$ cat config.mk
export PLATFORM = asap7
export DESIGN_NAME = regbank_arbiter
export DESIGN_NICKNAME = d
export VERILOG_FILES = /design/src/rtl/regbank_arbiter.sv
export SDC_FILE = /design/constraint.sdc
export NUM_CORES = 1
export LEC_CHECK = 0
export ABC_AREA = 1
export BUFFER_PORTS_ARGS = -buffer_cell BUFx4_ASAP7_75t_R
export CAP_MARGIN = 20
export CELL_PAD_IN_SITES_DETAIL_PLACEMENT = 1
export CELL_PAD_IN_SITES_GLOBAL_PLACEMENT = 1
export CORE_ASPECT_RATIO = 2
export CORE_MARGIN = 1
export CORE_UTILIZATION = 43
export CORNER = BC
export DETAILED_ROUTE_END_ITERATION = 8
export PLACE_DENSITY = 0.88
export SLEW_MARGIN = 20
export SYNTH_ARGS = -nofsm -noshare
export SYNTH_HDL_FRONTEND = slang
export SYNTH_SLANG_ARGS = --single-unit
$ cat constraint.sdc
# times in ps, capacitances in fF
create_clock -name clk_i -period 910 [get_ports clk_i]
set_clock_uncertainty 20 [all_clocks]
set_input_delay 136.5 -clock clk_i [delete_from_list [all_inputs] [get_ports clk_i]]
set_output_delay 136.5 -clock clk_i [all_outputs]
set_load 10 [all_outputs]
$ cat src/rtl/regbank_arbiter.sv
// Round-robin arbiter sharing one single-port 8-entry register bank between NOF_REQ requesters.
// Writes issue back-to-back; a read holds the bank for three cycles until data returns to its owner.
module regbank_arbiter #(
  parameter int WIDTH   = 8,
  parameter int NOF_REQ = 4
) (
  input  logic                     clk_i,
  input  logic                     rstn_i,
  input  logic [NOF_REQ-1:0]       req_i,
  input  logic [NOF_REQ-1:0]       we_i,
  input  logic [3*NOF_REQ-1:0]     addr_i,
  input  logic [WIDTH*NOF_REQ-1:0] wdata_i,
  output logic [NOF_REQ-1:0]       gnt_o,
  output logic [NOF_REQ-1:0]       rvalid_o,
  output logic [WIDTH-1:0]         rdata_o,
  output logic                     busy_o,
  output logic                     bank_we_o,
  output logic                     bank_re_o,
  output logic [2:0]               bank_addr_o,
  output logic [WIDTH-1:0]         bank_wdata_o,
  input  logic [WIDTH-1:0]         bank_rdata_i
);

  if (WIDTH < 1) begin : g_bad_width
    $error("regbank_arbiter: WIDTH must be at least 1");
  end
  if (NOF_REQ < 2 || NOF_REQ > 8) begin : g_bad_nof_req
    $error("regbank_arbiter: NOF_REQ must be in 2..8");
  end

  typedef enum logic [1:0] {IDLE, RD_ISSUE, RD_WAIT} state_t;

  state_t state, state_nxt;

  logic [2:0] ptr, win, owner;
  logic [3:0] cand;
  logic       any, accept, sel_we;
  logic [2:0] sel_addr;
  logic [WIDTH-1:0] sel_wdata;
  logic [7:0] req_pad;

  logic [NOF_REQ-1:0][2:0]       addr_v;
  logic [NOF_REQ-1:0][WIDTH-1:0] wdata_v;

  assign addr_v  = addr_i;
  assign wdata_v = wdata_i;
  assign req_pad = 8'(req_i);

  // Scan from ptr+1 upward with wrap; the first requester found wins.
  always_comb begin
    any  = 1'b0;
    win  = ptr;
    cand = '0;
    for (int i = 1; i <= NOF_REQ; i++) begin
      cand = {1'b0, ptr} + 4'(i);
      if (cand >= 4'(NOF_REQ)) cand = cand - 4'(NOF_REQ);
      if (!any && req_pad[cand[2:0]]) begin
        any = 1'b1;
        win = cand[2:0];
      end
    end
  end

  assign accept = (state == IDLE) && any;
  assign busy_o = (state != IDLE);

  always_comb begin
    sel_we    = 1'b0;
    sel_addr  = '0;
    sel_wdata = '0;
    gnt_o     = '0;
    for (int k = 0; k < NOF_REQ; k++) begin
      if (win == 3'(k)) begin
        sel_we    = we_i[k];
        sel_addr  = addr_v[k];
        sel_wdata = wdata_v[k];
        gnt_o[k]  = accept;
      end
    end
  end

  always_comb begin
    state_nxt = state;
    case (state)
      IDLE:     if (accept && !sel_we) state_nxt = RD_ISSUE;
      RD_ISSUE: state_nxt = RD_WAIT;
      RD_WAIT:  state_nxt = IDLE;
      default:  state_nxt = IDLE;
    endcase
  end

  always_ff @(posedge clk_i or negedge rstn_i) begin
    if (!rstn_i) state <= IDLE;
    else         state <= state_nxt;
  end

  // Address/write data only load on a grant, so they hold between strobes.
  always_ff @(posedge clk_i or negedge rstn_i) begin
    if (!rstn_i) begin
      ptr          <= 3'(NOF_REQ - 1);
      owner        <= '0;
      bank_we_o    <= 1'b0;
      bank_re_o    <= 1'b0;
      bank_addr_o  <= '0;
      bank_wdata_o <= '0;
      rvalid_o     <= '0;
      rdata_o      <= '0;
    end else begin
      bank_we_o <= accept && sel_we;
      bank_re_o <= accept && !sel_we;
      if (accept) begin
        ptr         <= win;
        bank_addr_o <= sel_addr;
        if (sel_we) bank_wdata_o <= sel_wdata;
        else        owner        <= win;
      end
      rvalid_o <= '0;
      if (state == RD_WAIT) begin
        for (int k = 0; k < NOF_REQ; k++) rvalid_o[k] <= (owner == 3'(k));
        rdata_o <= bank_rdata_i;
      end
    end
  end

endmodule
==> impl_summary.txt, run 1 <==
----------------------------------------------------
[Place]
  Detailed Place HPWL ... 753.8 µm
  Count of port buffers added during placement ... 91
  GP Congestion ... approximately 0.53

[CTS]
  TritonCTS clock tree ... built
  # resized after CTS ... 0
  Number of buffers added to fix hold violations after cts ... 0
  Max clock buf depth ... 2
  Clock latency of the later-clocked register in the worst-skew pair ... 41 ps
  Clock Root Buffer ... BUFx4
  Depth of the CTS H-tree ... 2
  Number of post-CTS setup repair buffers ... 0
  CTS Sinks ... 33
  Clock slew at reported path FFs ... 15 ps
  Number of buffers created by CTS ... 5

[Route]
  Antenna violation net count after detailed routing ... 0
  Violation count after the first detailed-routing iteration ... 23
  Detailed-route DRC error count ... 0
  Count of vias placed by the detailed router ... 2912
  M2 Wirelength ... 241 µm
  Routed wire length on M4 ... 64 µm
  Via count normalized by instance count ... 5.557
  Final WL ... 866 µm
  Average wire length per cell after detail routing ... 1.653 µm
  Wire length on M3 ... ~490 µm
  First-pass DRT Iterations ... 3

[Yosys]
  Part of the Yosys area used for sequential elements ... 32.95%
  Unique cell type count in the Yosys netlist ... 26
  Top post-synthesis cells by area ... DFFASRHQNx1 (33%), NAND2x1 (14%), AOI21x1 (8.3%), NOR2x1 (6.9%), INVx1 (6.3%)
  Yosys warning count ... 1
  Cell type with the largest total area after synthesis ... DFFASRHQNx1
  Cell count after synthesis ... 310
  Cell Area, Synth ... 37.97 µm²
  Portion of synthesized cell area occupied by the leading cell type ... ~33%
  Synthesized flop and latch total ... 33
  Fraction of registers with async set or reset after synthesis ... 100.0%
  Ranking of synthesized cells by instance count ... NAND2x1 (59), INVx1 (55), DFFASRHQNx1 (33)
  Average cell area after synthesis ... 0.1225 µm²
  Top FF cell, synth ... DFFASRHQNx1
  Library cell with the highest instance count after synthesis ... NAND2x1

[Global route]
  Number of global-route vias before repair ... 3129
  Largest net degree at the start of global routing ... 34
  First-pass GRT wire length ... 1.409 mm
  Global Route Usage Sum ... roughly 8.4%
  Global-route congestion overflow total ... 0

[Min path]
  Hold/Removal Path Class ... register to register

[Timing]
  Normalized max-slew margin ... 57.51%
  Max Fclk ... 1724 MHz
  Count of endpoints failing setup in the final report ... 0
  Tmin final ... between 500 and 600 ps
  Period Utilization, post-route ... 63.73%
  Transition time at the pin with the least slew margin ... 136.0 ps
  Final-report max-slew violation count ... 0
  Unrepaired setup endpoints after global routing ... no
  Final Hold Violating Endpoints ... 0
  Final-layout setup total negative slack ... 0 ps

[Floorplanning]
  Effective utilization at floorplan ... 44.47%
  Std cell rows ... between 40 and 50
  Chip Height ... 15.29 µm
  Width of the die ... 8.644 µm
  Number of top-level pins ... 92
  Placeable core region ... 85.38 µm²
  Die area ... 132.1 µm²

[Layout]
  Fill cell total of the finished layout ... between 600 and 700
  Nets@finish ... 490
  Share of final-layout standard cells stronger than drive strength 1 ... 28.74%
  ANT cells ... 0
  Layout area overhead ... 34.68%

[Setup path]
  Arrival time reported for the critical path endpoint ... 423 ps
  Critical path endpoint category ... output port
  Startpoint kind of the worst setup timing path ... register
  WP data required ... 754 ps
  Highest net fanout along the worst path ... 17
  Worst setup path class ... register to output port

[Run status]
  Status ... finished clean

[Run]
  Max cap viols ... 0

----------------------------------------------------
-- cells by family (layout without fill, tap and decap cells) --
family / count (synthesis) / in the layout / synth area share [%]
AO/OA/AOI/OAI: 64 / 64 / 19.82
XOR/XNOR: 3 / 3 / 1.267
buffers and inverters: 74 / 160 / 10.52
flip-flops: 33 / 33 / 32.95
other: 1 / 33 / 0.1152
AND/OR/NAND/NOR: 135 / 135 / 35.33
-- metal layers --
layer | up-vias | track usage, % | part of all wire, %
M6 | 0 | 0 | 0
M4 | 56 | 3.255 | 7.4
M5 | 0 | 4.978 | 8.0
M3 | 137 | 20.05 | 57
M1 | 1173 | - | -
M7 | - | 0 | 0
M2 | 1546 | 12.63 | 28
-- critical path, stage by stage, from the launching register on --
cell	delay, ps
DFFASRHQNx1	99
INVx2	34
NAND2x1	23
AOI21x1	10
NOR2x1	16
OAI21x1	21
NOR2x1	12
NAND2x1	6
AND2x2	28
INVx1	56
NOR2x1	23
AND2x2	21
BUFx4	25
-- through the flow --
| step | instance area (µm²) | worst slack (ps) | hold slack, ps | util, % | cells |
|---|---|---|---|---|---|
| after CTS | 51.13 | 329.9 | 21.20 | 59.89 | 524 |
| after floorplan | 39.37 | 383.6 | 18.32 | - | 342 |
| final | 51.13 | 330.0 | 21.66 | 59.89 | 524 |
| after global routing | 51.13 | 310.0 | 22.53 | 59.89 | 524 |
| after global placement | 50.32 | 347.5 | 19.84 | 58.93 | 517 |
| after detailed placement | 50.32 | 340.6 | 20.86 | 58.93 | 517 |
-- path summary, 6_finish.rpt --
path | end | slack (ps) | cells past startpoint | start
min in group asynchronous | bank_wdata_o[6]$_DFFE_PN0P_ | 82 | 1 | rstn_i
worst max-delay path | gnt_o[1] | 330 | 12 | ptr[0]$_DFFE_PN1P_
worst min register to register | bank_addr_o[0]$_DFFE_PN0P_ | 22 | 1 | bank_addr_o[0]$_DFFE_PN0P_
worst min-delay path | bank_addr_o[0]$_DFFE_PN0P_ | 22 | 1 | bank_addr_o[0]$_DFFE_PN0P_
max in group asynchronous | ptr[0]$_DFFE_PN1P_ | 743 | 1 | rstn_i
worst max register to register | bank_wdata_o[3]$_DFFE_PN0P_ | 468 | 15 | ptr[0]$_DFFE_PN1P_
-- cells in the final DEF (no fill, tap or decap), types with 2 or more instances in the layout --
cell type,instances
AND2x2,6
AND3x1,14
AND5x1,4
AO21x1,10
AO22x1,2
AOI21x1,27
AOI22x1,9
BUFx4,96
DFFASRHQNx1,33
INVx1,55
INVx2,4
INVx3,4
NAND2x1,59
NAND2x2,3
NAND3x1,9
NOR2x1,30
NOR2x2,5
NOR3x1,5
OAI21x1,14
TIEHIx1,33
XOR2x2,2
-- state kept, by name, summed over array words and instances (netlist names) --
name / flops
bank_wdata_o: 8
rdata_o: 8
rvalid_o: 4
bank_addr_o: 3
owner: 3
ptr: 3
state: 2
bank_re_o: 1
bank_we_o: 1
-- final cells by class --
| class | count | area, µm² | area share, % |
|---|---|---|---|
| clock buffer | 6 | 0.7436 | 1.454 |
| tie | 33 | 1.443 | 2.823 |
| multi-input combinational | 202 | 21.42 | 41.89 |
| clock inverter | 1 | 0.07290 | 0.1426 |
| timing repair buffer | 91 | 9.287 | 18.16 |
| tap | 96 | 2.799 | 5.475 |
| sequential | 33 | 12.51 | 24.47 |
| inverter | 62 | 2.858 | 5.589 |
Power of run 1 is left out: the tool's default activity adds up to more than one toggle a clock period on the data nets, which glitch-free logic cannot reach.
==> run 2: changes to the inputs <==
Settings changed: CORE_UTILIZATION 43 to 36, PLACE_DENSITY 0.88 to 0.79.
Clock period 910 ps to 530 ps, I/O delays scaled along.
==> run 2 against run 1 <==
Final area up 0.94%. Non-clock buffer count increased by 2. Sequential share of layout area down 0.23 points. Count of clock-buffer cells in the layout is 1 higher. Register-to-register slack worse by 350 ps. Wire length shrank 0.92%. Global-route usage down 1.0 points.
==> impl_summary.txt, run 2 (synthesis results as in run 1) <==
----------------------------------------------------
[Setup path]
  Arrival time reported for the critical path endpoint ... 380 ps (-44 ps)
  Worst reg-to-reg setup slack ... 122 ps (-346 ps)
  Depth of the worst register-to-register path ... 15 (unchanged)
  Highest net fanout along the worst path ... 10 (-7)
  WP data required ... 431 ps (-323 ps)
  Critical path endpoint category ... output port
  Reg-to-reg critical path endpoint ... bank_wdata_o[1]$_DFFE_PN0P_
  Worst R2R Start ... ptr[0]$_DFFE_PN1P_
  Worst setup path class ... register to output port
  Startpoint kind of the worst setup timing path ... register

[CTS]
  Number of buffers created by CTS ... 5 (unchanged)
  Clock latency of the later-clocked register in the worst-skew pair ... 41 ps (about the same)
  # resized after CTS ... 0 (unchanged)
  Max clock buf depth ... 2 (unchanged)
  Depth of the CTS H-tree ... 2 (unchanged)
  Number of buffers added to fix hold violations after cts ... 0 (unchanged)
  Clock slew at reported path FFs ... 16 ps (about the same)
  CTS Sinks ... 33 (unchanged)
  Clock Root Buffer ... BUFx4
  Number of post-CTS setup repair buffers ... 0 (unchanged)
  TritonCTS clock tree ... built

[Global route]
  Number of global-route vias before repair ... 3199 (+2.2%)
  Global Route Usage Sum ... 7.429% (-1.0 points)
  Largest net degree at the start of global routing ... 34 (unchanged)
  First-pass GRT wire length ... 1.463 mm (+3.8%)
  Global-route congestion overflow total ... 0 (unchanged)

[Min path]
  Min-Delay Startpoint ... bank_addr_o[0]$_DFFE_PN0P_
  End point of the most critical hold path ... bank_addr_o[0]$_DFFE_PN0P_
  Worst hold path stage count ... 1 (unchanged)
  Hold/Removal Path Class ... register to register

[Layout]
  Most common cell after layout, fill and taps aside ... BUFx4
  Largest regs ... bank_wdata_o x8, rdata_o x8, rvalid_o x4
  Commonest cells after routing, fill and taps aside ... BUFx4 (96), NAND2x1 (59), INVx1 (55)
  Nets@finish ... 492 (+0.41%)
  Share of final-layout standard cells stronger than drive strength 1 ... 29.23% (+0.50 points)
  ANT cells ... 0 (unchanged)
  Layout area overhead ... 35.95%
  Post-layout util ... 50.22% (-9.7 points)
  Fin area ... 51.61 µm² (+0.94%)

[Route]
  Detailed-route DRC error count ... 0 (unchanged)
  Violation count after the first detailed-routing iteration ... 24 (+4.3%)
  Final WL ... 858 µm (-0.92%)
  Antenna violation net count after detailed routing ... 0 (unchanged)
  First-pass DRT Iterations ... 2 (-1)
  Average wire length per cell after detail routing ... 1.598 µm (-3.3%)
  Count of vias placed by the detailed router ... 2875 (-1.3%)
  Via count normalized by instance count ... 5.354 (-3.7%)

[Timing]
  Count of endpoints failing setup in the final report ... 0 (unchanged)
  Transition time at the pin with the least slew margin ... 92.29 ps (-43.67 ps)
  Max Fclk ... 2086 MHz
  Worst Hold Slack ... 21.87 ps (+0.2139 ps)
  Unrepaired setup endpoints after global routing ... no
  Tmin final ... 479.4 ps
  Normalized max-slew margin ... 71.16% (+14 points)
  Final-report max-slew violation count ... 0 (unchanged)
  Period Utilization, post-route ... 90.46%
  Final-layout setup total negative slack ... 0 ps (unchanged)
  Final Hold Violating Endpoints ... 0 (unchanged)

[Run status]
  Status ... finished clean

[Run]
  Max cap viols ... 0 (unchanged)

[Floorplanning]
  Effective utilization at floorplan ... 36.94% (-7.5 points)
  Chip Height ... 16.52 µm (+8.1%)
  Placeable core region ... 102.8 µm² (+20%)
  Number of top-level pins ... 92 (unchanged)
  Std cell rows ... 53 (+10%)
  Die area ... 153.0 µm² (+16%)
  Width of the die ... 9.261 µm (+7.1%)

[Place]
  GP Congestion ... 0.5438 (+1.8%)
  Detailed Place HPWL ... 750.5 µm (-0.44%)
  Placed cell area ... 50.78 µm² (+0.93%)
  Count of port buffers added during placement ... 91 (unchanged)

----------------------------------------------------
-- run 2: cell count changes in the layout (fill, tap and decap cells not counted), sizes merged --
cell  before  now
BUF       97  100
-- run 2: worst max path at each step --
stage	startpoint	to	slack [ps]	depth (start not counted)
finish	ptr[0]$_DFFE_PN1P_	gnt_o[0]	51	12
global route	ptr[0]$_DFFE_PN1P_	gnt_o[0]	38	12
CTS	ptr[0]$_DFFE_PN1P_	gnt_o[0]	51	12
detailed placement	req_i[1]	gnt_o[0]	87	14
global placement	req_i[1]	gnt_o[0]	93	14
floorplan	req_i[1]	gnt_o[1]	118	14
-- run 2: through the flow --
step / setup slack, ps / std cells
after floorplan: 117.6 / 342
after global placement: 93.09 / 529
after detailed placement: 86.53 / 529
after CTS: 51.29 / 537
after global routing: 37.52 / 537
final: 50.57 / 537
-- run 2: routing by layer --
metal / wire length (µm) / vias to the layer above / track usage (%) / share of wire (%)
M1: - / 1178 / - / -
M2: 250 / 1531 / 11.65 / 29
M3: 487 / 123 / 17.88 / 57
M4: 67 / 43 / 3.129 / 7.8
M5: 51 / 0 / 3.194 / 5.9
M6: 0 / 0 / 0 / 0
M7: 0 / - / 0 / 0
-- run 2: layout make-up --
type / count / area [µm²]
inverters: 62 / 2.858
flip-flops and latches: 33 / 12.51
fillers: 758 / 51.16
repair buffers: 93 / 9.462
tie cells: 33 / 1.443
well taps: 106 / 3.091
clock buffers: 7 / 0.7582
clock inverters: 1 / 0.07290
multi-input cells: 202 / 21.42
-- run 2: critical path, stage by stage (launching register included) --
cell	delay, ps
DFFASRHQNx1	76
BUFx3	34
NAND2x1	18
AOI21x1	11
NOR2x1	15
OAI21x1	20
NOR2x2	15
AND2x2	23
INVx3	9
AOI21x1	33
NAND2x1	37
NOR2x1	12
BUFx4	27
Power of run 2 is left out for the same reason.
